[src/rtl/snn_pkg.sv]
// Shared constants and types for the SNN datapath blocks.
package snn_pkg;

   localparam int NUM_PIXELS = 784;
   localparam int BYTE_W     = 8;
   localparam int NUM_BYTES  = NUM_PIXELS / BYTE_W;
   localparam int NUM_HIDDEN = 32;
   localparam int NUM_OUT    = 10;
   localparam int PIX_ADDR_W = 10;
   localparam int BYTE_ADDR_W = $clog2(NUM_BYTES);

   typedef enum logic [1:0] {
      LOAD,
      START,
      RUN
   } loader_state_t;

endpackage

[src/rtl/ram_input_unit.sv]
// Input image store: one byte per entry, one write port and one registered read port.
// A read of an address being written in the same cycle returns the old contents.
module ram_input_unit
   import snn_pkg::*;
(
   input  logic                   clk,
   input  logic                   we,
   input  logic [BYTE_ADDR_W-1:0] waddr,
   input  logic [BYTE_W-1:0]      data,
   input  logic [BYTE_ADDR_W-1:0] raddr,
   output logic [BYTE_W-1:0]      q
);

   logic [BYTE_W-1:0] r_mem [NUM_BYTES];

   always_ff @(posedge clk) begin
      if (we) begin
         r_mem[waddr] <= data;
      end
      q <= r_mem[raddr];
   end

endmodule

[src/rtl/snn_input_loader.sv]
// Collects a packed binary image from the UART, starts the SNN core, serves pixels
// to it, and hands the classified digit back toward the UART transmitter.
module snn_input_loader
   import snn_pkg::*;
(
   input  logic                  clk,
   input  logic                  rst_n,
   input  logic [BYTE_W-1:0]     rx_data,
   input  logic                  rx_rdy,
   input  logic [PIX_ADDR_W-1:0] addr_input_unit,
   input  logic                  core_done,
   input  logic [3:0]            core_digit,
   output logic                  start,
   output logic                  q_input,
   output logic [3:0]            result,
   output logic                  result_vld,
   output logic                  busy,
   output logic                  rx_ovr
);

   loader_state_t r_state;
   loader_state_t w_nextState;

   logic [BYTE_ADDR_W-1:0] r_byteCnt;
   logic [2:0]             r_bitSel;
   logic                   r_addrValid;

   logic                   w_ramWe;
   logic                   w_lastByte;
   logic                   w_addrValid;
   logic [BYTE_ADDR_W-1:0] w_ramRaddr;
   logic [BYTE_W-1:0]      w_ramQ;

   // Out-of-image addresses are steered to entry 0 and masked on the output side
   assign w_addrValid = (addr_input_unit < PIX_ADDR_W'(NUM_PIXELS));
   assign w_ramRaddr  = w_addrValid ? addr_input_unit[PIX_ADDR_W-1:3] : '0;
   assign w_ramWe     = (r_state == LOAD) && rx_rdy;
   assign w_lastByte  = (r_byteCnt == BYTE_ADDR_W'(NUM_BYTES - 1));

   ram_input_unit u_ram (
      .clk   (clk),
      .we    (w_ramWe),
      .waddr (r_byteCnt),
      .data  (rx_data),
      .raddr (w_ramRaddr),
      .q     (w_ramQ)
   );

   always_ff @(posedge clk) begin
      if (!rst_n) begin
         r_state <= LOAD;
      end else begin
         r_state <= w_nextState;
      end
   end

   always_comb begin
      w_nextState = r_state;
      case (r_state)
         LOAD:    if (rx_rdy && w_lastByte) w_nextState = START;
         START:   w_nextState = RUN;
         RUN:     if (core_done) w_nextState = LOAD;
         default: w_nextState = LOAD;
      endcase
   end

   always_comb begin
      start = 1'b0;
      busy  = 1'b0;
      case (r_state)
         START: begin
            start = 1'b1;
            busy  = 1'b1;
         end
         RUN:     busy = 1'b1;
         default: ;
      endcase
   end

   always_ff @(posedge clk) begin
      if (!rst_n) begin
         r_byteCnt   <= '0;
         result      <= '0;
         result_vld  <= 1'b0;
         rx_ovr      <= 1'b0;
         r_bitSel    <= '0;
         r_addrValid <= 1'b0;
      end else begin
         result_vld  <= 1'b0;
         rx_ovr      <= rx_rdy && (r_state != LOAD);
         r_bitSel    <= addr_input_unit[2:0];
         r_addrValid <= w_addrValid;
         if (w_ramWe) begin
            r_byteCnt <= w_lastByte ? '0 : r_byteCnt + 1'b1;
         end
         if ((r_state == RUN) && core_done) begin
            result     <= core_digit;
            result_vld <= 1'b1;
         end
      end
   end

   // Bit select lines up with the registered RAM word, so q_input lags the address by one cycle
   assign q_input = r_addrValid & w_ramQ[r_bitSel];

endmodule

[config.mk]
export PLATFORM = ihp-sg13g2
export DESIGN_NAME = snn_input_loader
export DESIGN_NICKNAME = d
export VERILOG_FILES = /design/src/rtl/snn_pkg.sv /design/src/rtl/ram_input_unit.sv /design/src/rtl/snn_input_loader.sv
export SDC_FILE = /design/constraint.sdc
export NUM_CORES = 1
export LEC_CHECK = 0
export BUFFER_PORTS_ARGS = -buffer_cell sg13g2_buf_2
export CORE_ASPECT_RATIO = 0.75
export CORE_MARGIN = 20
export CORE_UTILIZATION = 55
export CTS_CLUSTER_DIAMETER = 120
export DETAILED_ROUTE_END_ITERATION = 12
export PLACE_DENSITY = 0.73
export SYNTH_ARGS = -nofsm -noshare
export SYNTH_HDL_FRONTEND = slang
export SYNTH_SLANG_ARGS = --single-unit
export TNS_END_PERCENT = 30
[constraint.sdc]
create_clock -name clk -period 1.82 [get_ports clk]
set_input_delay 0.182 -clock clk [delete_from_list [all_inputs] [get_ports clk]]
set_output_delay 0.182 -clock clk [all_outputs]
set_load 0.02 [all_outputs]
==> results of run 1 <==
critical path: stages:
cell,delay (ps)
buf_2,60
buf_1,90
nand2_2,90
buf_8,110
o21ai_1,170
buf_2,190
buf_8,120
buf_2,150
buf_8,110
buf_1,180
a22oi_1,90
o21ai_1,240
nand3_1,190
nand4_1,90
final timing paths:
| path | startpoint | endpoint | slack, ps | cells after the start |
|---|---|---|---|---|
| worst max-delay path | addr_input_unit[8] | u_ram.q[4] | -20 | 14 |
| worst max register to register | r_state[1] | u_ram.r_mem[83][2] | 120 | 8 |
| worst min register to register | u_ram.r_mem[65][0] | u_ram.r_mem[65][0] | 300 | 2 |
| worst min-delay path | core_digit[0] | result[0] | 90 | 3 |
routing by layer:
layer,vias to the layer above,wire length [microns],global-route usage,share of wire
Metal3,669,73140,0.2096,0.49
Metal2,12400,70850,0.2568,0.48
Metal1,13600,-,-,-
Metal4,12,4269,0.002259,0.029
Metal5,-,105,0,0.00071
synthesized netlist by cell type, types with 64 or more instances:
cell      count  area, sq um
dfrbpq_1    811        39730
a21oi_1     134         1216
o21ai_1     199         1805
buf_2       132         1198
buf_4        96         1393
mux2_1      868        15750
mux4_1       79         3010
nor2_1      143         1038
a221oi_1     64        929.0
nand2_1      91        660.4
buf_1       105        762.0
nand2b_1     69        626.0
repair_timing:
item                                    in CTS  in global routing
endpoints found under the setup margin       0                  6
gates resized for setup                      0                  2
endpoints found under the hold margin        5                  0
hold buffers                                 5                  0
per-stage QoR:
| step | setup WS [ps] | power, uW |
|---|---|---|
| floorplan | 495.2 | 26220 |
| global placement | -190.2 | 26950 |
| detailed placement | -287.2 | 26970 |
| CTS | 120.9 | 42530 |
| global route | -23.32 | 43410 |
| finish | -16.04 | 42590 |
registers in the layout (all words and copies together) (netlist names):
name         count
r_state          2
r_byteCnt        7
u_ram.q          8
result           4
u_ram.r_mem    784
r_bitSel         3
r_addrValid      1
result_vld       1
rx_ovr           1
power by group through the flow:
stage | combinational (uW) | sequential [uW] | clock (uW)
after global placement | 2180 | 24800 | 0
after CTS | 2220 | 24600 | 15700
after floorplan | 1490 | 24700 | 0
after detailed placement | 2200 | 24800 | 0
final | 2280 | 24600 | 15700
after global routing | 2460 | 24600 | 16400
logic make-up (layout without fill, tap and decap cells):
family | after synthesis | count (layout) | synth area share
other cells | 1 | 811 | 0.0001001
simple gates | 539 | 539 | 0.06390
flops | 811 | 811 | 0.5481
buf+inv | 418 | 806 | 0.06350
mux | 947 | 947 | 0.2588
compound gates | 459 | 459 | 0.06441
xor+xnor | 6 | 6 | 0.001201
cell type report:
class / count / area (sq um) / share of cell area
timing repair buffer: 632 / 6203 / 0.07205
sequential: 811 / 39730 / 0.4614
inverter: 43 / 237.7 / 0.002761
multi-input combinational: 1951 / 28160 / 0.3271
clock inverter: 1 / 7.258 / 0.00008429
tie: 811 / 5886 / 0.06836
clock buffer: 130 / 5875 / 0.06824
==> results.yml, run 1 <==
logic_synthesis:
  synth_cell_types: 37
  yosysSeqAreaShare: 0.5481
  syn_inst: 3181
  yosysWarningCount: 1
  synth_flop_cell: "dfrbpq_1"
  ys_seq_elements: 811
  netlist_area_sq_um: 72490
  avgSynthCellArea_sq_um: 22.79
drt:
  wl_per_cell_microns: 33.88
  drtPass1Iterations: 5
  first_iter_violations: 1378
  vias: 26680
  routed_via_density: 6.092
  ant_nets: 0
  drc: 0
  wl_microns: 148400
power_and_ir_drop:
  power.switching_uw: 6857
  p_int_uw: 35730
  p_per_area_nw_per_um2: 494.7
  p_clk_frac: 0.369
  seq_power_share: 0.577
  pwr-share-comb: 0.054
  ir_drop_v: 0.02054
  p_leak_uw: 3.342
  p_sw_frac: 0.1610
outcome:
  failed_checks: "fanout limit, setup timing"
  status: "finished with violations"
placed_design:
  dp_hpwl_microns: 112600
  gp_routability_congestion: 0.4759
  placed_area_sq_um: 80120
  place.port_buffers: 34
  placed_cells: 4243
sta:
  slew_violations: 0
  drv_fanout: 1
  rsz0062_at_grt: "yes"
  period_share: 1.009
  period_minus_slack_ps: 1836
  slew_headroom: 0.8298
  finalHoldViolCount: 0
  max_freq_ghz: 0.5447
  skew_ps: 11.36
  setup_ws_ps: -16.04
  whs_ps: 92.69
  timing.setup.tns_ps: -16.04
  setup_viol: 1
  worst_pin_slew_ps: 426.8
job:
  maxCapViolations: 0
global_routing:
  grt_pass1_vias: 28400
  grt_usage: 0.1163
  antenna_found_initial: 0
  grt_overflow: 0
  grt_pass1_wl_microns: 218500
  grt_max_degree: 17
clock_tree:
  cts.clk_slew.worst_paths_ps: 30
  clock-sinks: 811
  clock_path_buffers: 3
  cts_setup_buffers: 0
  root_buffer: "buf_16"
  htreeDepth: 4
  cts_buffers: 119
  clock_latency_ps: 360
  tritoncts: "done"
worst_hold_path:
  hp-class: "input pin to flip-flop"
die:
  num_io_pins: 35
  die_area_sq_um: 162700
  die_w_microns: 459.2
  initial_utilization: 0.5581
  die_y_microns: 354.4
  core_sq_um: 129900
  num_tap_cells: 0
  rows: 82
finish:
  mostFrequentLayoutCells: "868 x mux2_1, 811 x dfrbpq_1, 811 x tiehi"
  final_util: 0.6629
  fillers: 5793
  drive_gt1_frac: 0.09842
  final_common_cell: "mux2_1"
  final_area_sq_um: 86100
  syn_to_final_growth_pct: 18.77
  num_antenna_cells: 0
  stdcell_count: 4379
  fin_nets: 4395
critical_path:
  cp.required_ps: 2050
  critPathArrivalTime_ps: 2070
  critPathKind: "input pin to flip-flop"
  cp-start-kind: "input pin"
  cp_max_fo: 8
  end_kind: "flip-flop"
Power figures use the tool's default switching activity.
==> run 2: changes to the inputs <==
--- a/config.mk
+++ b/config.mk
@@ -12,5 +12,7 @@
 export CTS_CLUSTER_DIAMETER = 120
 export DETAILED_ROUTE_END_ITERATION = 12
+export MAX_ROUTING_LAYER = Metal4
 export PLACE_DENSITY = 0.73
+export RECOVER_POWER = 50
 export SYNTH_ARGS = -nofsm -noshare
 export SYNTH_HDL_FRONTEND = slang
==> constraint.sdc (replaced) <==
create_clock -name clk -period 1.82 [get_ports clk]
set_input_delay 0.182 -clock clk [delete_from_list [all_inputs] [get_ports clk]]
set_output_delay 0.182 -clock clk [all_outputs]
set_load 0.05 [all_outputs]
==> results.yml, run 2 (synthesis results as in run 1) <==
die:
  rows: 82
  die_w_microns: 459.2
  num_tap_cells: 0
  initial_utilization: 0.5581
  num_io_pins: 35
  die_y_microns: 354.4
  die_area_sq_um: 162700
  core_sq_um: 129900
critical_path:
  cp-start-kind: "flip-flop"
  cp_max_fo: 7
  end_kind: "flip-flop"
  critPathKind: "flip-flop to flip-flop"
  cp.required_ps: 2060
  critPathArrivalTime_ps: 1970
  reg2reg_depth: 8
clock_tree:
  tritoncts: "done"
  cts_buffers: 119
  root_buffer: "buf_16"
  clock-sinks: 811
  cts.clk_slew.worst_paths_ps: 20
  cts_setup_buffers: 0
  clock_path_buffers: 3
  htreeDepth: 4
  clock_latency_ps: 360
drt:
  ant_nets: 0
  wl_microns: 148000
  drtPass1Iterations: 6
  wl_per_cell_microns: 33.80
  drc: 0
  first_iter_violations: 1428
  routed_via_density: 6.071
  vias: 26590
power_and_ir_drop:
  ir_drop_v: 0.02062
  p_leak_uw: 3.341
  p_sw_frac: 0.1607
  pwr-share-comb: 0.053
  seq_power_share: 0.577
  power.switching_uw: 6840
  p_int_uw: 35730
  p_clk_frac: 0.369
  p_per_area_nw_per_um2: 495.3
sta:
  finalHoldViolCount: 0
  slew_headroom: 0.8298
  period_minus_slack_ps: 1730
  worst_pin_slew_ps: 426.8
  setup_viol: 0
  period_share: 0.9507
  max_freq_ghz: 0.5779
  timing.setup.tns_ps: 0
  drv_fanout: 1
  rsz0062_at_grt: "no"
  slew_violations: 0
  skew_ps: 11.28
finish:
  reg_top3: "u_ram.r_mem (784), u_ram.q (8), r_byteCnt (7)"
  fin_nets: 4395
  drive_gt1_frac: 0.08769
  largest_reg_flops: 784
  mostFrequentLayoutCells: "868 x mux2_1, 811 x dfrbpq_1, 811 x tiehi"
  final_common_cell: "mux2_1"
  final_util: 0.6618
  top_register: "u_ram.r_mem"
  syn_to_final_growth_pct: 18.57
  final_area_sq_um: 85950
  num_antenna_cells: 0
global_routing:
  grt_overflow: 0
  grt_usage: 0.1601
  antenna_found_initial: 0
  grt_max_degree: 17
  grt_pass1_vias: 28580
  grt_pass1_wl_microns: 218900
job:
  maxCapViolations: 0
placed_design:
  placed_area_sq_um: 80120
  place.port_buffers: 34
  dp_hpwl_microns: 112600
  gp_routability_congestion: 0.5839
worst_hold_path:
  hp-class: "input pin to flip-flop"
  holdPathStages: 3
outcome:
  failed_checks: "fanout limit"
  status: "finished with violations"
## run 2: area by class of cell
class                   count  area, sq um
flip-flops and latches    811        39730
clock buffers             130         5875
fillers                  5824        43930
tie cells                 811         5886
multi-input cells        1951        28140
repair buffers            632         6076
clock inverters             1        7.258
inverters                  43        237.7
## run 2: path summary, 6_finish.rpt
check,endpoint,startpoint,slack (ps)
setup / recovery,u_ram.r_mem[11][7],r_state[1],90
hold / removal,result[0],core_digit[0],90
setup reg to reg,u_ram.r_mem[11][7],r_state[1],90
hold reg to reg,u_ram.r_mem[65][0],u_ram.r_mem[65][0],300
## run 2: power by group through the flow
stage,registers (uW),clock network (uW),logic (uW)
floorplan,24700,0,1500
global placement,24800,0,2190
detailed placement,24800,0,2200
CTS,24600,15700,2220
global route,24600,16400,2460
finish,24600,15700,2270
## run 2: timing repair
action | in CTS | in global routing
hold buffers | 5 | 0
endpoints found under the hold margin | 5 | 0
endpoints found under the setup margin | 0 | 2
gates resized for setup | 0 | 1
## run 2: metrics by stage
stage                     hold WS (ps)  total power, uW  setup slack [ps]  cells
after floorplan                  269.6            26220             495.2   3991
after global placement           291.6            26950            -190.2   4242
after detailed placement         295.6            26970            -287.2   4243
after CTS                        32.48            42530             120.9   4379
after global routing             33.67            43410             6.046   4379
final                            94.13            42570             89.68   4379
## run 2: worst max-delay path, stage by stage (launching register included)
cell and delay, ps:
dfrbpq_1 190, nor2_2 90, and3_1 250, nand2_1 110, or2_1 130, buf_1 240, nor2_1 160, buf_1 240
mux2_1 210
## run 2: per-layer routing
metal	vias up	GRT usage	wire, microns	share of wire
Metal5	-	-	0	0
Metal4	0	0.002487	5191	0.035
Metal3	683	0.2099	72970	0.49
Metal2	12310	0.2563	69860	0.47
Metal1	13600	-	-	-
==> run 3: changes to the inputs <==
Settings changed: CORE_UTILIZATION 55 to 62, PLACE_DENSITY 0.73 to 0.81.
==> results.yml, run 3 (synthesis results as in run 1) <==
finish:
  fin_nets: 4363
  top_register: "u_ram.r_mem"
  final_util: 0.7431
  final_common_cell: "mux2_1"
  drive_gt1_frac: 0.07731
  mostFrequentLayoutCells: "868 x mux2_1, 811 x dfrbpq_1, 811 x tiehi"
  syn_to_final_growth_pct: 17.72
  multi_input_area_sq_um: 28130
  seqCellArea_sq_um: 39730
  final_area_sq_um: 85330
  fillers: 4424
  reg_top3: "u_ram.r_mem (784), u_ram.q (8), r_byteCnt (7)"
  num_antenna_cells: 0
  largest_reg_flops: 784
drt:
  ant_nets: 0
  wl_microns: 148700
  drc: 0
  first_iter_violations: 1798
  routed_via_density: 6.254
  drtPass1Iterations: 4
  wl_per_cell_microns: 34.22
  vias: 27180
clock_tree:
  cts.clk_slew.worst_paths_ps: 20
  cts_setup_buffers: 0
  htreeDepth: 4
  clock_path_buffers: 3
  clock-sinks: 811
  cts_buffers: 119
  clock_latency_ps: 360
  root_buffer: "buf_16"
  tritoncts: "done"
die:
  die_area_sq_um: 146200
  initial_utilization: 0.6312
  num_io_pins: 35
  num_tap_cells: 0
  core_sq_um: 114800
  rows: 77
  die_y_microns: 336.1
  die_w_microns: 434.8
sta:
  drv_fanout: 1
  worst_pin_slew_ps: 414.0
  rsz0062_at_grt: "no"
  slew_violations: 0
  period_share: 0.9450
  skew_ps: 10.90
  whs_ps: 79.80
  slew_headroom: 0.8349
  setup_viol: 0
  period_minus_slack_ps: 1720
  finalHoldViolCount: 0
  max_freq_ghz: 0.5814
placed_design:
  place.port_buffers: 34
  dp_hpwl_microns: 112500
  gp_routability_congestion: 0.6697
  placed_area_sq_um: 79480
critical_path:
  reg2reg_depth: 7
  rr_startpoint: "r_state[0]"
  cp.required_ps: 2060
  regToRegEndpoint: "u_ram.r_mem[7][2]"
  cp_max_fo: 7
  critPathKind: "flip-flop to flip-flop"
  cp-start-kind: "flip-flop"
  end_kind: "flip-flop"
  critPathArrivalTime_ps: 1960
  rrSetupSlack_ps: 100
global_routing:
  grt_pass1_vias: 28780
  grt_max_degree: 17
  grt_overflow: 0
  grt_usage: 0.1807
  antenna_found_initial: 0
  grt_pass1_wl_microns: 220900
power_and_ir_drop:
  ir_drop_v: 0.01297
  p_per_area_nw_per_um2: 498.2
  p_leak_uw: 2.474
job:
  maxCapViolations: 0
worst_hold_path:
  holdPathStages: 3
  min_from: "rx_data[2]"
  hp-class: "input pin to flip-flop"
  hold_end: "u_ram.r_mem[73][2]"
outcome:
  failed_checks: "fanout limit"
  status: "finished with violations"
## run 3: routing by layer
metal | track usage | wire (microns)
Metal3 | 0.2322 | 73250
Metal4 | 0.005221 | 6384
Metal2 | 0.2910 | 69090
Metal5 | - | 0
## run 3: through the flow
| stage | cells | setup slack (ps) | setup TNS (ps) | total power (uW) |
|---|---|---|---|---|
| floorplan | 3991 | 495.2 | 0 | 26220 |
| global placement | 4211 | -124.0 | -581.7 | 26860 |
| detailed placement | 4211 | -186.1 | -1095 | 26890 |
| CTS | 4346 | 114.6 | 0 | 42410 |
| global route | 4346 | 11.18 | 0 | 43280 |
| finish | 4346 | 100.1 | 0 | 42520 |
## run 3: cell type report
cell class	count	share of cell area
Inverter	43	0.002785
Timing Repair Buffer	600	0.06385
Multi-Input combinational cell	1951	0.3297
Tie cell	811	0.06898
Sequential cell	811	0.4656
Clock buffer	130	0.06910
## run 3: how the worst max path moves through the flow
stage / end / slack [ps] / startpoint / cells after the start
2_1_floorplan: u_ram.q[1] / 500 / addr_input_unit[4] / 8
3_3_place_gp: u_ram.q[3] / -120 / addr_input_unit[5] / 12
3_5_place_dp: u_ram.q[3] / -190 / addr_input_unit[5] / 12
4_1_cts: u_ram.r_mem[7][3] / 110 / r_state[0] / 7
5_1_grt: u_ram.r_mem[53][5] / 10 / r_state[0] / 7
6_report: u_ram.r_mem[7][2] / 100 / r_state[0] / 7
## run 3: timing repair
item                      4_1_cts  5_1_grt
gates resized for setup         0        0
hold endpoints to repair        5        0
hold buffers                    5        0
## run 3: report_power, final
part	internal, uW	switching [uW]
registers	24500	116
logic	896	1310
clock network	10400	5370
## run 3: critical path, cell delays in order, from the launching register on
cell	delay, ps
dfrbpq_1	190
nor2_2	80
and3_1	270
nand3_1	220
buf_2	210
nor2_1	240
buf_4	210
mux2_1	180
